<file path="config.mk">
export PLATFORM = asap7
export DESIGN_NAME = ikaopm_acc_mch
export DESIGN_NICKNAME = d
export VERILOG_FILES = /design/src/rtl/ikaopm_acc_pkg.sv /design/src/rtl/ikaopm_fp_enc.sv /design/src/rtl/ikaopm_acc_mch.sv
export SDC_FILE = /design/constraint.sdc
export NUM_CORES = 1
export LEC_CHECK = 0
export BUFFER_PORTS_ARGS = -buffer_cell BUFx4_ASAP7_75t_R
export CAP_MARGIN = 20
export CORE_AREA = 2.5 2.5 26.4 26.6
export CORNER = BC
export CTS_CLUSTER_DIAMETER = 8
export DETAILED_ROUTE_END_ITERATION = 10
export DIE_AREA = 0 0 28.9 29.1
export GPL_TIMING_DRIVEN = 0
export PLACE_DENSITY = 0.53
export RECOVER_POWER = 25
export SLEW_MARGIN = 20
export SYNTH_ARGS = -nofsm -noshare
export SYNTH_HDL_FRONTEND = slang
export SYNTH_SLANG_ARGS = --single-unit
</file>
<file path="constraint.sdc">
# times in ps, capacitances in fF
create_clock -name i_EMUCLK -period 365 [get_ports i_EMUCLK]
set_input_delay 54.75 -clock i_EMUCLK [delete_from_list [all_inputs] [get_ports i_EMUCLK]]
set_output_delay 54.75 -clock i_EMUCLK [all_outputs]
set_load 2 [all_outputs]
</file>
<file path="src/rtl/ikaopm_acc_pkg.sv">
// Shared constants and the output saturation helper for the OPM sound accumulator.
package ikaopm_acc_pkg;

    localparam logic FMT_FLOAT  = 1'b0;
    localparam logic FMT_LINEAR = 1'b1;
    localparam int   SER_W      = 16;

    // Clamp a signed value to out_w bits (out_w <= SER_W).
    // Returns {clipped, value[SER_W-1:0]}.
    function automatic logic [SER_W:0] sat_fn(input logic signed [31:0] v, input int out_w);
        logic signed [31:0] vmax;
        logic signed [31:0] vmin;
        vmax = (32'sd1 <<< (out_w - 1)) - 32'sd1;
        vmin = -vmax - 32'sd1;
        if (v > vmax)
            sat_fn = {1'b1, vmax[SER_W-1:0]};
        else if (v < vmin)
            sat_fn = {1'b1, vmin[SER_W-1:0]};
        else
            sat_fn = {1'b0, v[SER_W-1:0]};
    endfunction

endpackage

</file>
<file path="src/rtl/ikaopm_fp_enc.sv">
// Registered serial-word encoder: 16-bit snapshot to float DAC or offset-binary word.
module ikaopm_fp_enc
    import ikaopm_acc_pkg::*;
(
    input  logic             clk,
    input  logic             rst_n,
    input  logic             en,
    input  logic [SER_W-1:0] snap,
    input  logic             fmt,
    output logic [SER_W-1:0] word
);

    logic [SER_W-1:0] word_q, word_d;
    logic [2:0]       k;
    logic             run;
    logic [8:0]       mant;

    // Count sign-copies below the sign bit, then pick exponent and mantissa window.
    always_comb begin
        k      = 3'd0;
        run    = 1'b1;
        word_d = '0;
        for (int i = 14; i >= 9; i--) begin
            if (run && (snap[i] == snap[15]))
                k = k + 3'd1;
            else
                run = 1'b0;
        end
        mant = 9'(snap[14:0] >> (3'd6 - k));
        if (fmt == FMT_LINEAR)
            word_d = snap ^ 16'h8000;
        else
            word_d = {3'b000, 3'd7 - k, ~snap[15], mant};
    end

    // Word register; follows the snapshot one enabled cycle later.
    always_ff @(posedge clk) begin
        if (!rst_n)
            word_q <= '0;
        else if (en)
            word_q <= word_d;
    end

    assign word = word_q;

endmodule

</file>
<file path="src/rtl/ikaopm_acc_mch.sv">
// Multi-channel frame accumulator with saturating snapshot and serial DAC stream.
module ikaopm_acc_mch
    import ikaopm_acc_pkg::*;
#(
    parameter int CH_NUM = 2,
    parameter int SLOTS  = 32,
    parameter int IN_W   = 14,
    parameter int ACC_W  = 18,
    parameter int OUT_W  = 16
)(
    input  logic                    i_EMUCLK,
    input  logic                    i_MRST_n,
    input  logic                    i_phi1_NCEN_n,
    input  logic                    i_FRAME_START,
    input  logic                    i_NOISE_SLOT,
    input  logic                    i_NE,
    input  logic                    i_ACC_SNDADD,
    input  logic [CH_NUM-1:0]       i_ROUTE,
    input  logic [IN_W-1:0]         i_ACC_OPDATA,
    input  logic [IN_W-1:0]         i_ACC_NOISE,
    input  logic                    i_FMT,
    input  logic                    i_CLIP_CLR,
    output logic [CH_NUM*OUT_W-1:0] o_EMU_PO,
    output logic [CH_NUM-1:0]       o_CLIP,
    output logic                    o_SO,
    output logic                    o_SYNC,
    output logic [1:0]              o_CH
);

    // Stream length is capped at the frame length so a stream never spans frames.
    localparam int         BITS     = SER_W * CH_NUM;
    localparam int         STREAM   = (BITS <= SLOTS) ? BITS : SLOTS;
    localparam logic [5:0] CNT_LAST = 6'(STREAM - 1);

    logic en;
    assign en = ~i_phi1_NCEN_n;

    logic [IN_W-1:0]   smp_q, smp_d;
    logic [CH_NUM-1:0] add_q, add_d;
    logic              fs1_q, fs1_d;
    logic              st_q, st_d;
    logic              fmt_q, fmt_d;

    // Stage-1 latch: sample select, per-channel add mask, frame-start delay line, format.
    always_comb begin
        smp_d = (i_NE & i_NOISE_SLOT) ? i_ACC_NOISE : i_ACC_OPDATA;
        add_d = {CH_NUM{i_ACC_SNDADD}} & i_ROUTE;
        fs1_d = i_FRAME_START;
        st_d  = fs1_q;
        fmt_d = fs1_q ? i_FMT : fmt_q;
    end

    // Stage-1 and control registers.
    always_ff @(posedge i_EMUCLK) begin
        if (!i_MRST_n) begin
            smp_q <= '0;
            add_q <= '0;
            fs1_q <= 1'b0;
            st_q  <= 1'b0;
            fmt_q <= FMT_FLOAT;
        end else if (en) begin
            smp_q <= smp_d;
            add_q <= add_d;
            fs1_q <= fs1_d;
            st_q  <= st_d;
            fmt_q <= fmt_d;
        end
    end

    logic [ACC_W-1:0]   smp_ext;
    logic [BITS-1:0]    word_bus;
    assign smp_ext = ACC_W'($signed(smp_q));

    for (genvar gi = 0; gi < CH_NUM; gi++) begin : g_ch
        logic [ACC_W-1:0] acc_q, acc_d;
        logic [ACC_W-1:0] addend;
        logic [OUT_W-1:0] snap_q, snap_d;
        logic             clip_q, clip_d;
        logic [SER_W:0]   sat_r;

        // Accumulate, snapshot the old sum on frame start, track sticky clip.
        always_comb begin
            sat_r  = sat_fn(32'($signed(acc_q)), OUT_W);
            addend = add_q[gi] ? smp_ext : '0;
            acc_d  = fs1_q ? addend : acc_q + addend;
            snap_d = fs1_q ? sat_r[OUT_W-1:0] : snap_q;
            clip_d = clip_q;
            if (i_CLIP_CLR)
                clip_d = 1'b0;
            if (fs1_q && sat_r[SER_W])
                clip_d = 1'b1;
        end

        // Per-channel state.
        always_ff @(posedge i_EMUCLK) begin
            if (!i_MRST_n) begin
                acc_q  <= '0;
                snap_q <= '0;
                clip_q <= 1'b0;
            end else if (en) begin
                acc_q  <= acc_d;
                snap_q <= snap_d;
                clip_q <= clip_d;
            end
        end

        assign o_EMU_PO[gi*OUT_W +: OUT_W] = snap_q;
        assign o_CLIP[gi]                  = clip_q;

        ikaopm_fp_enc u_enc (
            .clk   (i_EMUCLK),
            .rst_n (i_MRST_n),
            .en    (en),
            .snap  (SER_W'($signed(snap_q))),
            .fmt   (fmt_q),
            .word  (word_bus[gi*SER_W +: SER_W])
        );
    end

    logic [5:0]  cnt_q, cnt_d;
    logic        act_q, act_d;
    logic        so_q, so_d;
    logic        sync_q, sync_d;
    logic [1:0]  ch_q, ch_d;
    logic [63:0] word_pad;
    assign word_pad = 64'(word_bus);

    // Serial bit counter and output mux; a new snapshot restarts the stream.
    always_comb begin
        cnt_d  = cnt_q;
        act_d  = act_q;
        so_d   = act_q & word_pad[cnt_q];
        sync_d = act_q & (cnt_q == 6'd0);
        ch_d   = act_q ? cnt_q[5:4] : 2'd0;
        if (act_q) begin
            if (cnt_q == CNT_LAST)
                act_d = 1'b0;
            else
                cnt_d = cnt_q + 6'd1;
        end
        if (st_q) begin
            cnt_d = 6'd0;
            act_d = 1'b1;
        end
    end

    // Serial output registers.
    always_ff @(posedge i_EMUCLK) begin
        if (!i_MRST_n) begin
            cnt_q  <= '0;
            act_q  <= 1'b0;
            so_q   <= 1'b0;
            sync_q <= 1'b0;
            ch_q   <= 2'd0;
        end else if (en) begin
            cnt_q  <= cnt_d;
            act_q  <= act_d;
            so_q   <= so_d;
            sync_q <= sync_d;
            ch_q   <= ch_d;
        end
    end

    assign o_SO   = so_q;
    assign o_SYNC = sync_q;
    assign o_CH   = ch_q;

endmodule

</file>
<file path="asap7_excerpts/config.mk">
# Some lines of asap7/config.mk
# The design's config.mk overrides what is set with ?=.
export DONT_USE_CELLS          = *x1p*_ASAP7* *xp*_ASAP7*
export DONT_USE_CELLS          += SDF* ICG*
export MIN_ROUTING_LAYER       ?= M2
export MIN_CLK_ROUTING_LAYER   ?= M4
export MAX_ROUTING_LAYER       ?= M7
</file>
<file path="asap7_excerpts/tech.lef">
# Some lines of asap7/lef/asap7_tech_1x_201209.lef
LAYER M2
  TYPE ROUTING ;
  DIRECTION HORIZONTAL ;
  WIDTH 0.018 ;
  PITCH 0.045 0.036 ;
END M2
LAYER M3
  TYPE ROUTING ;
  DIRECTION VERTICAL ;
  PITCH 0.036 ;
  WIDTH 0.018 ;
END M3
LAYER M4
  TYPE ROUTING ;
  DIRECTION HORIZONTAL ;
  PITCH 0.048 ;
  WIDTH 0.024 ;
END M4
LAYER M5
  TYPE ROUTING ;
  DIRECTION VERTICAL ;
  PITCH 0.048 ;
  WIDTH 0.024 ;
END M5
LAYER M6
  TYPE ROUTING ;
  DIRECTION HORIZONTAL ;
  PITCH 0.064 ;
  WIDTH 0.032 ;
END M6
LAYER M7
  TYPE ROUTING ;
  DIRECTION VERTICAL ;
  PITCH 0.064 ;
  WIDTH 0.032 ;
  TYPE ROUTING ;
  DIRECTION VERTICAL ;
END M7
# Some lines of asap7/lef/asap7sc7p5t_28_R_1x_220121a.lef
SITE asap7sc7p5t
  CLASS CORE ;
  SIZE 0.054 BY 0.270 ;
END asap7sc7p5t
</file>
<file path="asap7_excerpts/setRC.tcl">
# Some lines of asap7/setRC.tcl
# kohm/um and fF/um, for estimates until the routed wires are extracted.
set_layer_rc -layer M2 -resistance 4.62311E-02 -capacitance 1.84542E-01
set_layer_rc -layer M3 -resistance 3.63251E-02 -capacitance 1.53955E-01
set_layer_rc -layer M4 -resistance 2.03083E-02 -capacitance 1.89434E-01
set_layer_rc -layer M5 -resistance 1.93005E-02 -capacitance 1.71593E-01
set_layer_rc -layer M6 -resistance 1.18619E-02 -capacitance 1.76146E-01
set_layer_rc -layer M7 -resistance 1.25311E-02 -capacitance 1.47030E-01
set_wire_rc -signal -resistance 3.23151E-02 -capacitance 1.73323E-01
set_wire_rc -clock -resistance 5.13971E-02 -capacitance 1.44549E-01
</file>
<file path="asap7_excerpts/cells.lib">
/* Parts of the Liberty data used for synthesis and timing (excerpt, values as in the source).
   Cells: for some kinds of gate, the type with the most instances after synthesis (run 1). Some
   cells of the worst setup path after synthesis (run 1) are included. Delay tables are given for
   some arcs of that path. Of an arc's conditions, only those that set its delay on the path are
   kept. All files have the units and conditions of the first. Everything else is left out. */
/* asap7/lib/NLDM/asap7sc7p5t_AO_RVT_FF_nldm_211120.lib.gz */
library (asap7sc7p5t_AO_RVT_FF_nldm_211120) {
  delay_model : table_lookup;
  capacitive_load_unit (1,ff);
  leakage_power_unit : "1pW";
  time_unit : "1ps";
  voltage_unit : "1V";
  input_threshold_pct_fall : 50;
  input_threshold_pct_rise : 50;
  nom_temperature : 0;
  nom_voltage : 0.77;
  output_threshold_pct_fall : 50;
  output_threshold_pct_rise : 50;
  slew_lower_threshold_pct_fall : 10;
  slew_lower_threshold_pct_rise : 10;
  slew_upper_threshold_pct_fall : 90;
  slew_upper_threshold_pct_rise : 90;
  operating_conditions (PVT_0P77V_0C) {
    process : 1;
    temperature : 0;
    voltage : 0.77;
  }
  cell (AO21x1_ASAP7_75t_R) {
    area : 0.08748;
    leakage_power () {
      value : 82.0151;
    }
    pin (Y) {
      direction : output;
      function : "(A1 * A2) + (B)";
      max_capacitance : 46.08;
    }
    pin (A1) {
      direction : input;
      capacitance : 0.620008;
      rise_capacitance : 0.620008;
      fall_capacitance : 0.611597;
    }
    pin (A2) {
      direction : input;
      capacitance : 0.634173;
      rise_capacitance : 0.634173;
      fall_capacitance : 0.634001;
    }
    pin (B) {
      direction : input;
      capacitance : 0.634463;
      rise_capacitance : 0.626818;
      fall_capacitance : 0.634463;
    }
  }
}
/* asap7/lib/NLDM/asap7sc7p5t_INVBUF_RVT_FF_nldm_220122.lib.gz */
library (asap7sc7p5t_INVBUF_RVT_FF_nldm_211120) {
  lu_table_template (delay_template_7x7_x1) {
    variable_1 : input_net_transition;
    variable_2 : total_output_net_capacitance;
  }
  cell (INVx1_ASAP7_75t_R) {
    area : 0.04374;
    pin (Y) {
      direction : output;
      function : "!A";
      max_capacitance : 46.08;
      timing () {
        related_pin : "A";
        timing_sense : negative_unate;
        timing_type : combinational;
        cell_fall (delay_template_7x7_x1) {
          index_1 ("5, 10, 20, 40, 80, 160, 320");
          index_2 ("0.72, 1.44, 2.88, 5.76, 11.52, 23.04, 46.08");
          values ( \
            "4.69356, 6.37879, 9.72935, 16.3992, 29.7051, 56.2699, 109.458", \
            "5.91043, 7.93671, 11.3697, 17.9746, 31.2557, 57.8164, 110.967", \
            "7.4414, 10.1602, 14.3589, 21.2492, 34.4354, 61.0358, 114.182", \
            "9.35102, 13.0167, 18.6943, 27.2499, 40.9069, 67.4718, 120.526", \
            "11.6061, 16.525, 24.021, 35.6269, 53.035, 80.1167, 133.667", \
            "14.0438, 20.6049, 30.6629, 45.8437, 69.4384, 104.651, 159.314", \
            "15.9662, 24.7547, 38.2493, 58.9832, 90.5531, 137.12, 207.424" \
          );
        }
      }
    }
    pin (A) {
      direction : input;
      capacitance : 0.683716;
      rise_capacitance : 0.683678;
      fall_capacitance : 0.683716;
    }
  }
}
/* asap7/lib/NLDM/asap7sc7p5t_OA_RVT_FF_nldm_211120.lib.gz */
library (asap7sc7p5t_OA_RVT_FF_nldm_211120) {
  lu_table_template (delay_template_7x7_x1) {
    variable_1 : input_net_transition;
    variable_2 : total_output_net_capacitance;
  }
  cell (OA211x2_ASAP7_75t_R) {
    area : 0.11664;
    pin (Y) {
      direction : output;
      function : "(A1 * B * C) + (A2 * B * C)";
      max_capacitance : 92.16;
      timing () {
        related_pin : "B";
        timing_sense : positive_unate;
        timing_type : combinational;
        when : "(A1 * A2 * C)";
        cell_fall (delay_template_7x7_x1) {
          index_1 ("5, 10, 20, 40, 80, 160, 320");
          index_2 ("1.44, 2.88, 5.76, 11.52, 23.04, 46.08, 92.16");
          values ( \
            "25.5709, 28.4498, 33.0229, 40.6906, 54.6497, 81.6411, 135.344", \
            "27.1545, 30.0301, 34.6137, 42.2793, 56.2518, 83.2508, 136.919", \
            "30.2822, 33.1619, 37.7473, 45.4664, 59.4371, 86.4662, 140.152", \
            "37.2423, 40.0897, 44.6696, 52.339, 66.1468, 93.1346, 146.809", \
            "48.6831, 51.7503, 56.5542, 64.3494, 78.3568, 105.297, 158.872", \
            "65.2794, 68.6959, 73.9071, 82.1731, 96.3258, 123.216, 176.919", \
            "90.0987, 93.9446, 99.7867, 108.586, 123.282, 150.49, 204.032" \
          );
        }
      }
    }
    pin (A1) {
      direction : input;
      capacitance : 0.541166;
      rise_capacitance : 0.536639;
      fall_capacitance : 0.541166;
    }
    pin (A2) {
      direction : input;
      capacitance : 0.570419;
      rise_capacitance : 0.570067;
      fall_capacitance : 0.570419;
    }
    pin (B) {
      direction : input;
      capacitance : 0.437017;
      rise_capacitance : 0.437017;
      fall_capacitance : 0.430291;
    }
    pin (C) {
      direction : input;
      capacitance : 0.447261;
      rise_capacitance : 0.447261;
      fall_capacitance : 0.439142;
    }
  }
  cell (OA21x2_ASAP7_75t_R) {
    area : 0.10206;
    leakage_power () {
      value : 118.393;
    }
    pin (Y) {
      direction : output;
      function : "(A1 * B) + (A2 * B)";
      max_capacitance : 92.16;
    }
    pin (A1) {
      direction : input;
      capacitance : 0.618357;
      rise_capacitance : 0.61012;
      fall_capacitance : 0.618357;
    }
    pin (A2) {
      direction : input;
      capacitance : 0.64849;
      rise_capacitance : 0.64849;
      fall_capacitance : 0.648421;
    }
    pin (B) {
      direction : input;
      capacitance : 0.636321;
      rise_capacitance : 0.636321;
      fall_capacitance : 0.629252;
    }
  }
}
/* asap7/lib/NLDM/asap7sc7p5t_SIMPLE_RVT_FF_nldm_211120.lib.gz */
library (asap7sc7p5t_SIMPLE_RVT_FF_nldm_250407) {
  lu_table_template (delay_template_7x7) {
    variable_1 : input_net_transition;
    variable_2 : total_output_net_capacitance;
  }
  cell (OR4x1_ASAP7_75t_R) {
    area : 0.10206;
    pin (Y) {
      direction : output;
      function : "(A) + (B) + (C) + (D)";
      max_capacitance : 46.08;
      timing () {
        related_pin : "D";
        timing_sense : positive_unate;
        timing_type : combinational;
        cell_fall (delay_template_7x7) {
          index_1 ("5, 10, 20, 40, 80, 160, 320");
          index_2 ("0.72, 1.44, 2.88, 5.76, 11.52, 23.04, 46.08");
          values ( \
            "25.4774, 28.3551, 33.0621, 40.9857, 55.1036, 82.0395, 135.341", \
            "26.2724, 29.148, 33.85, 41.7729, 55.8902, 82.8226, 136.125", \
            "27.7786, 30.6621, 35.3639, 43.2724, 57.4055, 84.3501, 137.654", \
            "30.1552, 33.0999, 37.8695, 45.8455, 59.9948, 86.9274, 140.229", \
            "33.5614, 36.5843, 41.473, 49.6212, 63.9987, 91.0379, 144.367", \
            "39.403, 42.5948, 47.7187, 56.1561, 70.6351, 97.8213, 151.307", \
            "50.4451, 53.9127, 59.4377, 68.282, 83.3181, 110.779, 164.325" \
          );
        }
      }
    }
    pin (A) {
      direction : input;
      capacitance : 0.65693;
      rise_capacitance : 0.65693;
      fall_capacitance : 0.65538;
    }
    pin (B) {
      direction : input;
      capacitance : 0.613645;
      rise_capacitance : 0.602144;
      fall_capacitance : 0.613645;
    }
    pin (C) {
      direction : input;
      capacitance : 0.612334;
      rise_capacitance : 0.599666;
      fall_capacitance : 0.612334;
    }
    pin (D) {
      direction : input;
      capacitance : 0.630443;
      rise_capacitance : 0.61667;
      fall_capacitance : 0.630443;
    }
  }
}
/* asap7/lib/NLDM/asap7sc7p5t_SEQ_RVT_FF_nldm_220123.lib */
library (asap7sc7p5t_SEQ_RVT_FF_nldm_220123) {
  cell (DFFHQNx1_ASAP7_75t_R) {
    area : 0.2916;
    leakage_power () {
      value : 150.698;
    }
    pin (QN) {
      direction : output;
      function : "IQN";
      max_capacitance : 46.08;
    }
    pin (CLK) {
      direction : input;
      capacitance : 0.52201;
      rise_capacitance : 0.517449;
      fall_capacitance : 0.52201;
    }
    pin (D) {
      direction : input;
      capacitance : 0.62135;
      rise_capacitance : 0.62135;
      fall_capacitance : 0.619256;
    }
    ff (IQN,IQNN) {
      clocked_on : "CLK";
      next_state : "!D";
    }
  }
}
</file>
* Use of the excerpt's cells after synthesis (run 1)
Cells by type:
- DFFHQNx1 | count 132, total area 38.491 um^2
- OA21x2 | count 127, total area 12.962 um^2
- AO21x1 | count 123, total area 10.760 um^2
- INVx1 | count 95, total area 4.155 um^2
- OA211x2 | count 75, total area 8.748 um^2
- OR4x1 | count 21, total area 2.143 um^2
- other types (38) | count 787, total area 81.036 um^2
- total | count 1360, total area 158.295 um^2

* Slew, load and delay along the worst setup path after synthesis (run 1)
Ideal clock, no wire load.
Start of the path: path type reg2reg, launch clock arrival 0.0 ps
Arc by arc:
- DFFHQNx1 | pins CLK->QN, edge in and out rise->fall, input transition 0.0 ps, load 1.33 fF, cell delay 33.7 ps, output arrival 33.7 ps
- BUFx6f | pins A->Y, edge in and out fall->fall, input transition 16.7 ps, load 6.71 fF, cell delay 17.5 ps, output arrival 51.2 ps
- BUFx2 | pins A->Y, edge in and out fall->fall, input transition 9.3 ps, load 7.12 fF, cell delay 22.5 ps, output arrival 73.7 ps
- BUFx2 | pins A->Y, edge in and out fall->fall, input transition 20.5 ps, load 7.19 fF, cell delay 26.0 ps, output arrival 99.7 ps
- OR3x1 | pins B->Y, edge in and out fall->fall, input transition 20.9 ps, load 1.65 fF, cell delay 25.8 ps, output arrival 125.5 ps
- FAx1 | pins CI->CON, edge in and out fall->rise, input transition 13.6 ps, load 4.21 fF, cell delay 34.5 ps, output arrival 160.0 ps
- INVx1 | pins A->Y, edge in and out rise->fall, input transition 64.8 ps, load 0.99 fF, cell delay 12.4 ps, output arrival 172.3 ps
- AO22x1 | pins A1->Y, edge in and out fall->fall, input transition 16.8 ps, load 1.82 fF, cell delay 24.5 ps, output arrival 196.8 ps
- OR4x1 | pins D->Y, edge in and out fall->fall, input transition 13.8 ps, load 0.60 fF, cell delay 26.4 ps, output arrival 223.2 ps
- AND3x1 | pins B->Y, edge in and out fall->fall, input transition 9.3 ps, load 3.09 fF, cell delay 18.2 ps, output arrival 241.4 ps
- AO31x2 | pins A2->Y, edge in and out fall->fall, input transition 17.3 ps, load 2.76 fF, cell delay 18.7 ps, output arrival 260.2 ps
- AND2x4 | pins A->Y, edge in and out fall->fall, input transition 10.2 ps, load 2.84 fF, cell delay 16.0 ps, output arrival 276.2 ps
- OR5x1 | pins E->Y, edge in and out fall->fall, input transition 7.1 ps, load 0.43 fF, cell delay 30.6 ps, output arrival 306.7 ps
- OA211x2 | pins B->Y, edge in and out fall->fall, input transition 10.0 ps, load 0.51 fF, cell delay 25.3 ps, output arrival 332.0 ps
- AO32x1 | pins A3->Y, edge in and out fall->fall, input transition 8.9 ps, load 0.62 fF, cell delay 22.4 ps, output arrival 354.4 ps
End of the path: arrival 354.4 ps, data required time 355.8 ps, path slack 1.4 ps

==> results of run 1 <==
metrics by stage:
stage	cell area (um2)	hold slack (ps)	setup TNS, ps
floorplan	158.3	33.87	0
global placement	171.2	35.15	-41.66
detailed placement	171.2	35.28	-53.29
CTS	179.1	20.96	0
global route	179.1	20.89	0
finish	179.1	24.35	0
cells in the final DEF (no fill, tap or decap), drive strengths merged, types with 38 or more instances in the layout:
cell type	n
NAND2	67
INV	107
OA21	127
BUF	233
AND3	52
AO221	38
DFFHQN	132
OR3	68
OA211	75
OR2	44
NOR2	91
AND2	58
AO21	123
worst paths after layout:
| check | endpoint | slack, ps | startpoint | cells after the start |
|---|---|---|---|---|
| max | g_ch[0].acc_q[16] | 23 | add_q[0] | 13 |
| min | fmt_q | 24 | i_FMT | 2 |
| min reg2reg | g_ch[1].u_enc.word[15] | 36 | g_ch[1].u_enc.word[15] | 1 |
| max reg2reg | g_ch[0].acc_q[16] | 23 | add_q[0] | 13 |
state kept, by name, summed over array words and instances (netlist names):
signal           count
act_q                1
add_q                2
cnt_q                6
fmt_q                1
fs1_q                1
g_ch.acc_q          36
g_ch.clip_q          2
g_ch.snap_q         32
g_ch.u_enc.word     32
o_CH                 2
o_SO                 1
o_SYNC               1
smp_q               14
st_q                 1
layer usage:
| metal | vias to the layer above | share of wire |
|---|---|---|
| M1 | 5099 | - |
| M2 | 7598 | 0.42 |
| M3 | 796 | 0.49 |
| M4 | 67 | 0.080 |
| M5 | 0 | 0.013 |
| M6 | 0 | 0 |
| M7 | - | 0 |
cell families after synthesis:
family | synth area share
AND/OR/NAND/NOR | 0.2531
buffers and inverters | 0.09386
flip-flops | 0.2432
adder cells (fa/ha/maj) | 0.01372
XOR/XNOR | 0.01520
AO/OA/AOI/OAI | 0.3810
final cells by class:
class	instances	area (um2)
Clock inverter	10	1.225
Tap cell	176	5.132
Multi-Input combinational cell	995	104.9
Clock buffer	22	6.605
Timing Repair Buffer	77	7.844
Buffer	134	10.50
Inverter	98	4.330
Fill cell	2642	386.7
Sequential cell	132	38.49
power by group through the flow:
stage	Clock, W	Sequential (W)	Combinational, W
global route	0.000871	0.000591	0.000365
detailed placement	0	0.000606	0.000350
finish	0.000846	0.000590	0.000351
floorplan	0	0.000602	0.000287
global placement	0	0.000606	0.000349
CTS	0.000846	0.000591	0.000350
repair_timing:
item,4_1_cts,5_1_grt
resized for setup,2,0
hold buffers,0,0
setup endpoints to repair,4,0
hold endpoints to repair,0,0
setup buffers,1,0
critical path: stages, from the launching register on:
cell,delay [ps]
DFFHQNx1_ASAP7_75t_R,37
BUFx6f_ASAP7_75t_R,20
BUFx4f_ASAP7_75t_R,23
OR3x1_ASAP7_75t_R,27
FAx1_ASAP7_75t_R,24
INVx1_ASAP7_75t_R,11
AO22x1_ASAP7_75t_R,25
OR4x1_ASAP7_75t_R,28
AND3x1_ASAP7_75t_R,19
AO31x2_ASAP7_75t_R,21
AND2x4_ASAP7_75t_R,18
OR5x1_ASAP7_75t_R,31
OA211x2_ASAP7_75t_R,26
AO32x1_ASAP7_75t_R,23
==> run summary, run 1 <==
## Run
* 0 — number of violations of the max-capacitance limit

## Global route
* 11770 — via count of the first global-routing pass
* 0.1375 — M3 layer usage reported by global route
* 0.01919 — M4 usage in global routing
* 0 — sum of overflow across all layers after global routing
* 0.1588 — grt M2 use
* 7048 um — wire length of the first global-routing pass
* M2 — layer with the highest usage
* 18 — largest net degree at the start of global routing
* 0.06721 — overall track demand over capacity in global routing

## STA
* 12.83 ps — clock skew after layout
* 0.6630 — Max transition margin
* 0 — count of endpoints failing hold in the final timing report
* false — setup repair after global routing missed its margin
* 2923 MHz — top achievable clock speed
* 0.9374 — fin crit share
* 0 — final number of max-transition violations
* 0 — number of failing setup endpoints in the final timing report
* 342.2 ps — post-layout minimum cycle time
* 22.85 ps — final worst slack
* 107.8 ps — slew at the pin closest to its max-slew limit

## Drt
* 0 — total DRC errors in the routed layout
* 0 — count of antenna-violating nets left after detailed routing
* 13560 — routed vias
* 2.951 um — mean routed wirelength per cell
* 390 um — WL M4
* 361 — number of DRC violations after detailed-routing iteration 0
* 2374 um — M3 WL
* 4851 um — sum of routed wire length over all layers
* 8.248 — per-cell via count in the routed design
* 2021 um — routed length on M2
* 4 — count of TritonRoute iterations in the first routing pass

## Yosys
* DFFHQNx1_ASAP7_75t_R — most instantiated flip-flop cell in the synthesis netlist
* 132 — total of flip-flops plus latches after synthesis
* 0.2432 — area share of the leading cell type in the synthesized netlist
* 0.2432 — proportion of synthesized chip area in sequential cells
* 44 — distinct cell type count after synthesis
* 1400 — nets in the synthesized netlist
* 1360 — cell count after synthesis
* DFFHQNx1_ASAP7_75t_R — cell with the most instances after synthesis
* 158.3 um2 — Post-Synthesis Cell Area
* 1 — count of yosys warnings during synthesis
* 0.1164 um2 — mean instance size in the synthesized netlist
* 0 — Synth async-reset ratio
* DFFHQNx1_ASAP7_75t_R (132), OA21x2_ASAP7_75t_R (127), AO21x1_ASAP7_75t_R (123) — top cells by instance count after synthesis
* DFFHQNx1_ASAP7_75t_R — Synth area leader
* DFFHQNx1_ASAP7_75t_R (24%), OA21x2_ASAP7_75t_R (8.2%), AO21x1_ASAP7_75t_R (6.8%) — leading cell types by total area after synthesis

## Setup path
* flop to flop — CP Class
* flop — kind of launch point of the worst setup path
* 421 ps — Required @ worst endpoint
* 17 — worst-path fanout max
* 398 ps — data arrival at the endpoint of the critical path
* flop — kind of capture point of the worst setup path

## Power
* 9983 mW/mm2 — Pwr Density
* 0.2843 — switching share of power
* 0.330 — sequential cell fraction of total power
* 4.221 mV — maximum ir drop on the vdd rail
* 0.001279 W — internal power contribution
* 125.3 nW — leakage power
* 0.001788 W — overall power after layout
* 0.0005082 W — sw power
* 0.197 — part of the total power dissipated in combinational logic
* 0.473 — proportion of power drawn by the clock network

## Placement
* 1612 — number of placed instances, taps included
* -26.81 ps — DP Worst Slack
* 0.5680 — weighted congestion at the end of routability-driven global placement
* 3706 um — detailed-placement wirelength estimate
* 76 — quantity of I/O buffers inserted on ports

## Clock tree
* 4 — number of levels in the clock H-tree
* 10 ps — Reg clk slew, reported paths
* BUFx8_ASAP7_75t_R — CTS Root Cell
* 2 — buffers from clock root to sink, at most
* 66 ps — source-to-sink clock delay at the later pin of the worst-skew pair
* 132 — number of sinks handled by clock tree synthesis
* 17 — clock buffers created by TritonCTS
* built — CTS tree

## Cells and area
* 1644 — count of placed standard cells in the final layout, fillers left out
* 0.4094 — share of post-route cells with drive strength above 1
* 1495 — # nets final
* 0 — ant diodes
* 0.3165 — utilization after layout
* 13.13% — area growth from synthesis to layout

## Worst hold path
* input port to flop — classification of the worst-slack hold path

## Floorplanning
* 88 — standard-cell rows
* 841.0 um2 — die area
* 77 — count of boundary I/O pins
* 28.90 um — x dimension of the die
* 0.2798 — initial standard-cell utilization of the core
* 565.8 um2 — Std-Cell Core Area
* 29.10 um — y dimension of the die

## Run status
* complete, no violations — outcome

No activity file was read; power rests on OpenSTA's default activity.
==> run 2: changes to the inputs <==
REMOVE_ABC_BUFFERS = 1   (was default)
==> run 2 against run 1 <==
Against the previous run: via count shrank 9.1%; non-clock buffer count shrank 125; final cell count shrank 7.6%; global-route usage shrank 1.1 points; core utilization shrank 1.2 points; fmax shrank 2.7%; register-to-register slack lost 9 ps; count of clock-buffer cells in the layout is the same; power grew 1.6%; first-iteration DRC count shrank 12%; routed wire length shrank 17%; critical path type unchanged; critical endpoint unchanged; largest power group unchanged.
==> run summary, run 2 (synthesis results as in run 1) <==
## Floorplanning
* 77 — count of boundary I/O pins, unchanged
* 28.90 um — x dimension of the die, unchanged
* 565.8 um2 — Std-Cell Core Area, unchanged
* 29.10 um — y dimension of the die, unchanged
* 0.2798 — initial standard-cell utilization of the core, unchanged
* 841.0 um2 — die area, unchanged
* 88 — standard-cell rows, unchanged

## Clock tree
* built — CTS tree
* 2 — buffers from clock root to sink, at most, unchanged
* 17 — clock buffers created by TritonCTS, unchanged
* BUFx8_ASAP7_75t_R — CTS Root Cell
* 63 ps — source-to-sink clock delay at the later pin of the worst-skew pair, -4 ps
* 132 — number of sinks handled by clock tree synthesis, unchanged
* 4 — number of levels in the clock H-tree, unchanged
* 11 ps — Reg clk slew, reported paths, about the same

## Cells and area
* 36 — number of flip-flops in the largest register, unchanged
* 0 — ant diodes, unchanged
* 0.3574 — share of post-route cells with drive strength above 1, -0.05199
* DFFHQNx1_ASAP7_75t_R (130), OA21x2_ASAP7_75t_R (127), AO21x1_ASAP7_75t_R (123), INVx1_ASAP7_75t_R (94), NOR2x1_ASAP7_75t_R (91) — commonest non-fill, non-tap cells in the layout
* DFFHQNx1_ASAP7_75t_R — most common library cell in the layout ignoring fill and taps
* g_ch.acc_q — register with the highest flop count
* 0.3043 — utilization after layout, -0.01216
* 8.778% — area growth from synthesis to layout
* 2608 — number of fill cells in the layout, -1.3%
* 1519 — count of placed standard cells in the final layout, fillers left out, -7.6%
* 1370 — # nets final, -8.4%

## Setup path
* flop — kind of launch point of the worst setup path
* 421 ps — Required @ worst endpoint, about the same
* flop to flop — CP Class
* 407 ps — data arrival at the endpoint of the critical path, +9 ps
* flop — kind of capture point of the worst setup path
* 12 — worst-path fanout max, -5

## Global route
* 0.01937 — M4 usage in global routing, +0.0001832
* M2 — layer with the highest usage
* 0.05607 — overall track demand over capacity in global routing, -0.01114
* 0 — sum of overflow across all layers after global routing, unchanged
* 0.1353 — grt M2 use, -0.02351
* 0.1067 — M3 layer usage reported by global route, -0.03089
* 6088 um — wire length of the first global-routing pass, -14%
* 11010 — via count of the first global-routing pass, -6.5%
* 94 — largest net degree at the start of global routing, +76

## STA
* 258.4 ps — slew at the pin closest to its max-slew limit, +150.6 ps
* 5.938 ps — clock skew after layout, -6.890 ps
* 0 — final number of max-transition violations, unchanged
* 0.9634 — fin crit share, +0.02595
* 2844 MHz — top achievable clock speed, -2.7%
* false — setup repair after global routing missed its margin
* 0.1925 — Max transition margin, -0.4705
* 0 — number of failing setup endpoints in the final timing report, unchanged
* 0 — count of endpoints failing hold in the final timing report, unchanged
* 351.6 ps — post-layout minimum cycle time, +9.473 ps

## Drt
* 6 — count of TritonRoute iterations in the first routing pass, +2
* 12320 — routed vias, -9.1%
* 318 — number of DRC violations after detailed-routing iteration 0, -12%
* 4027 um — sum of routed wire length over all layers, -17%
* 2.651 um — mean routed wirelength per cell, -10%
* 0 — total DRC errors in the routed layout, unchanged
* 8.111 — per-cell via count in the routed design, -1.7%
* 0 — count of antenna-violating nets left after detailed routing, unchanged

## Power
* 10550 mW/mm2 — Pwr Density, +5.7%
* 4.895 mV — maximum ir drop on the vdd rail, +16%
* 117.2 nW — leakage power, -6.5%

## Placement
* 0.5511 — weighted congestion at the end of routability-driven global placement, -3.0%
* 2851 um — detailed-placement wirelength estimate, -23%
* 1485 — number of placed instances, taps included, -7.9%
* 76 — quantity of I/O buffers inserted on ports, unchanged

## Run
* 0 — number of violations of the max-capacitance limit, unchanged

## Run status
* complete, no violations — outcome

## Worst hold path
* input port to flop — classification of the worst-slack hold path

## run 2: changes by cell type in the layout (fill, tap and decap cells not counted), sizes merged
cell	before	now
INV	107	103
BUF	233	108
CKINVDC	1	5
## run 2: final timing paths
kind                            cells past startpoint                   start                      to  slack, ps
worst min-delay path                                2                   i_FMT                   fmt_q         21
worst max-delay path                               11                add_q[0]       g_ch[0].acc_q[16]         13
worst min register to register                      1  g_ch[0].u_enc.word[13]  g_ch[0].u_enc.word[13]         36
worst max register to register                     11                add_q[0]       g_ch[0].acc_q[16]         13
## run 2: layer usage
metal	share of wire	vias up	wire, um
M6	0	0	0
M7	0	-	0
M3	0.47	582	1909
M1	-	4849	-
M5	0.019	0	77
M2	0.43	6832	1733
M4	0.076	58	306
## run 2: per-stage QoR
stage | power, W | area, um2 | hold WS, ps | TNS [ps] | setup slack, ps
5_1_grt | 0.001860 | 172.2 | 15.91 | 0 | 5.554
3_3_place_gp | 0.0009257 | 160.7 | 34.99 | -11549 | -161.9
2_1_floorplan | 0.0008574 | 147.8 | 33.91 | -214.0 | -39.10
6_report | 0.001817 | 172.2 | 20.68 | 0 | 13.38
4_1_cts | 0.001823 | 172.0 | 17.48 | 0 | 5.225
3_5_place_dp | 0.0009287 | 162.7 | 35.50 | -8.947 | -8.947
## run 2: final cells by class
type                       count  area [um2]  area share
clock inverter                10       2.158     0.01253
timing repair buffer          86       9.929     0.05766
tap                          176       5.132     0.02981
multi-input combinational    995       105.0      0.6098
clock buffer                  22       7.086     0.04115
sequential                   132       38.53      0.2238
inverter                      98       4.345     0.02523
## run 2: repair_timing
| item | in CTS | in global routing |
|---|---|---|
| hold buffers | 0 | 0 |
| setup endpoints to repair | 1 | 4 |
| setup buffers | 0 | 1 |
| gates resized for setup | 1 | 2 |
## run 2: worst max-delay path, stage by stage (launching register included)
cell and delay [ps]:
DFFHQNx1_ASAP7_75t_R 65, OR3x1_ASAP7_75t_R 33, FAx1_ASAP7_75t_R 36, INVx1_ASAP7_75t_R 15
AO22x1_ASAP7_75t_R 26, OR4x1_ASAP7_75t_R 28, AND3x1_ASAP7_75t_R 19, AO31x2_ASAP7_75t_R 20
AND2x4_ASAP7_75t_R 18, OR5x1_ASAP7_75t_R 31, OA211x2_ASAP7_75t_R 27, AO32x1_ASAP7_75t_R 23
## run 2: power by group
part / switching, W / internal, W / total (W)
sequential: 0.0000437 / 0.000575 / 0.000618
combinational: 0.000143 / 0.000152 / 0.000296
clock: 0.000315 / 0.000588 / 0.000903
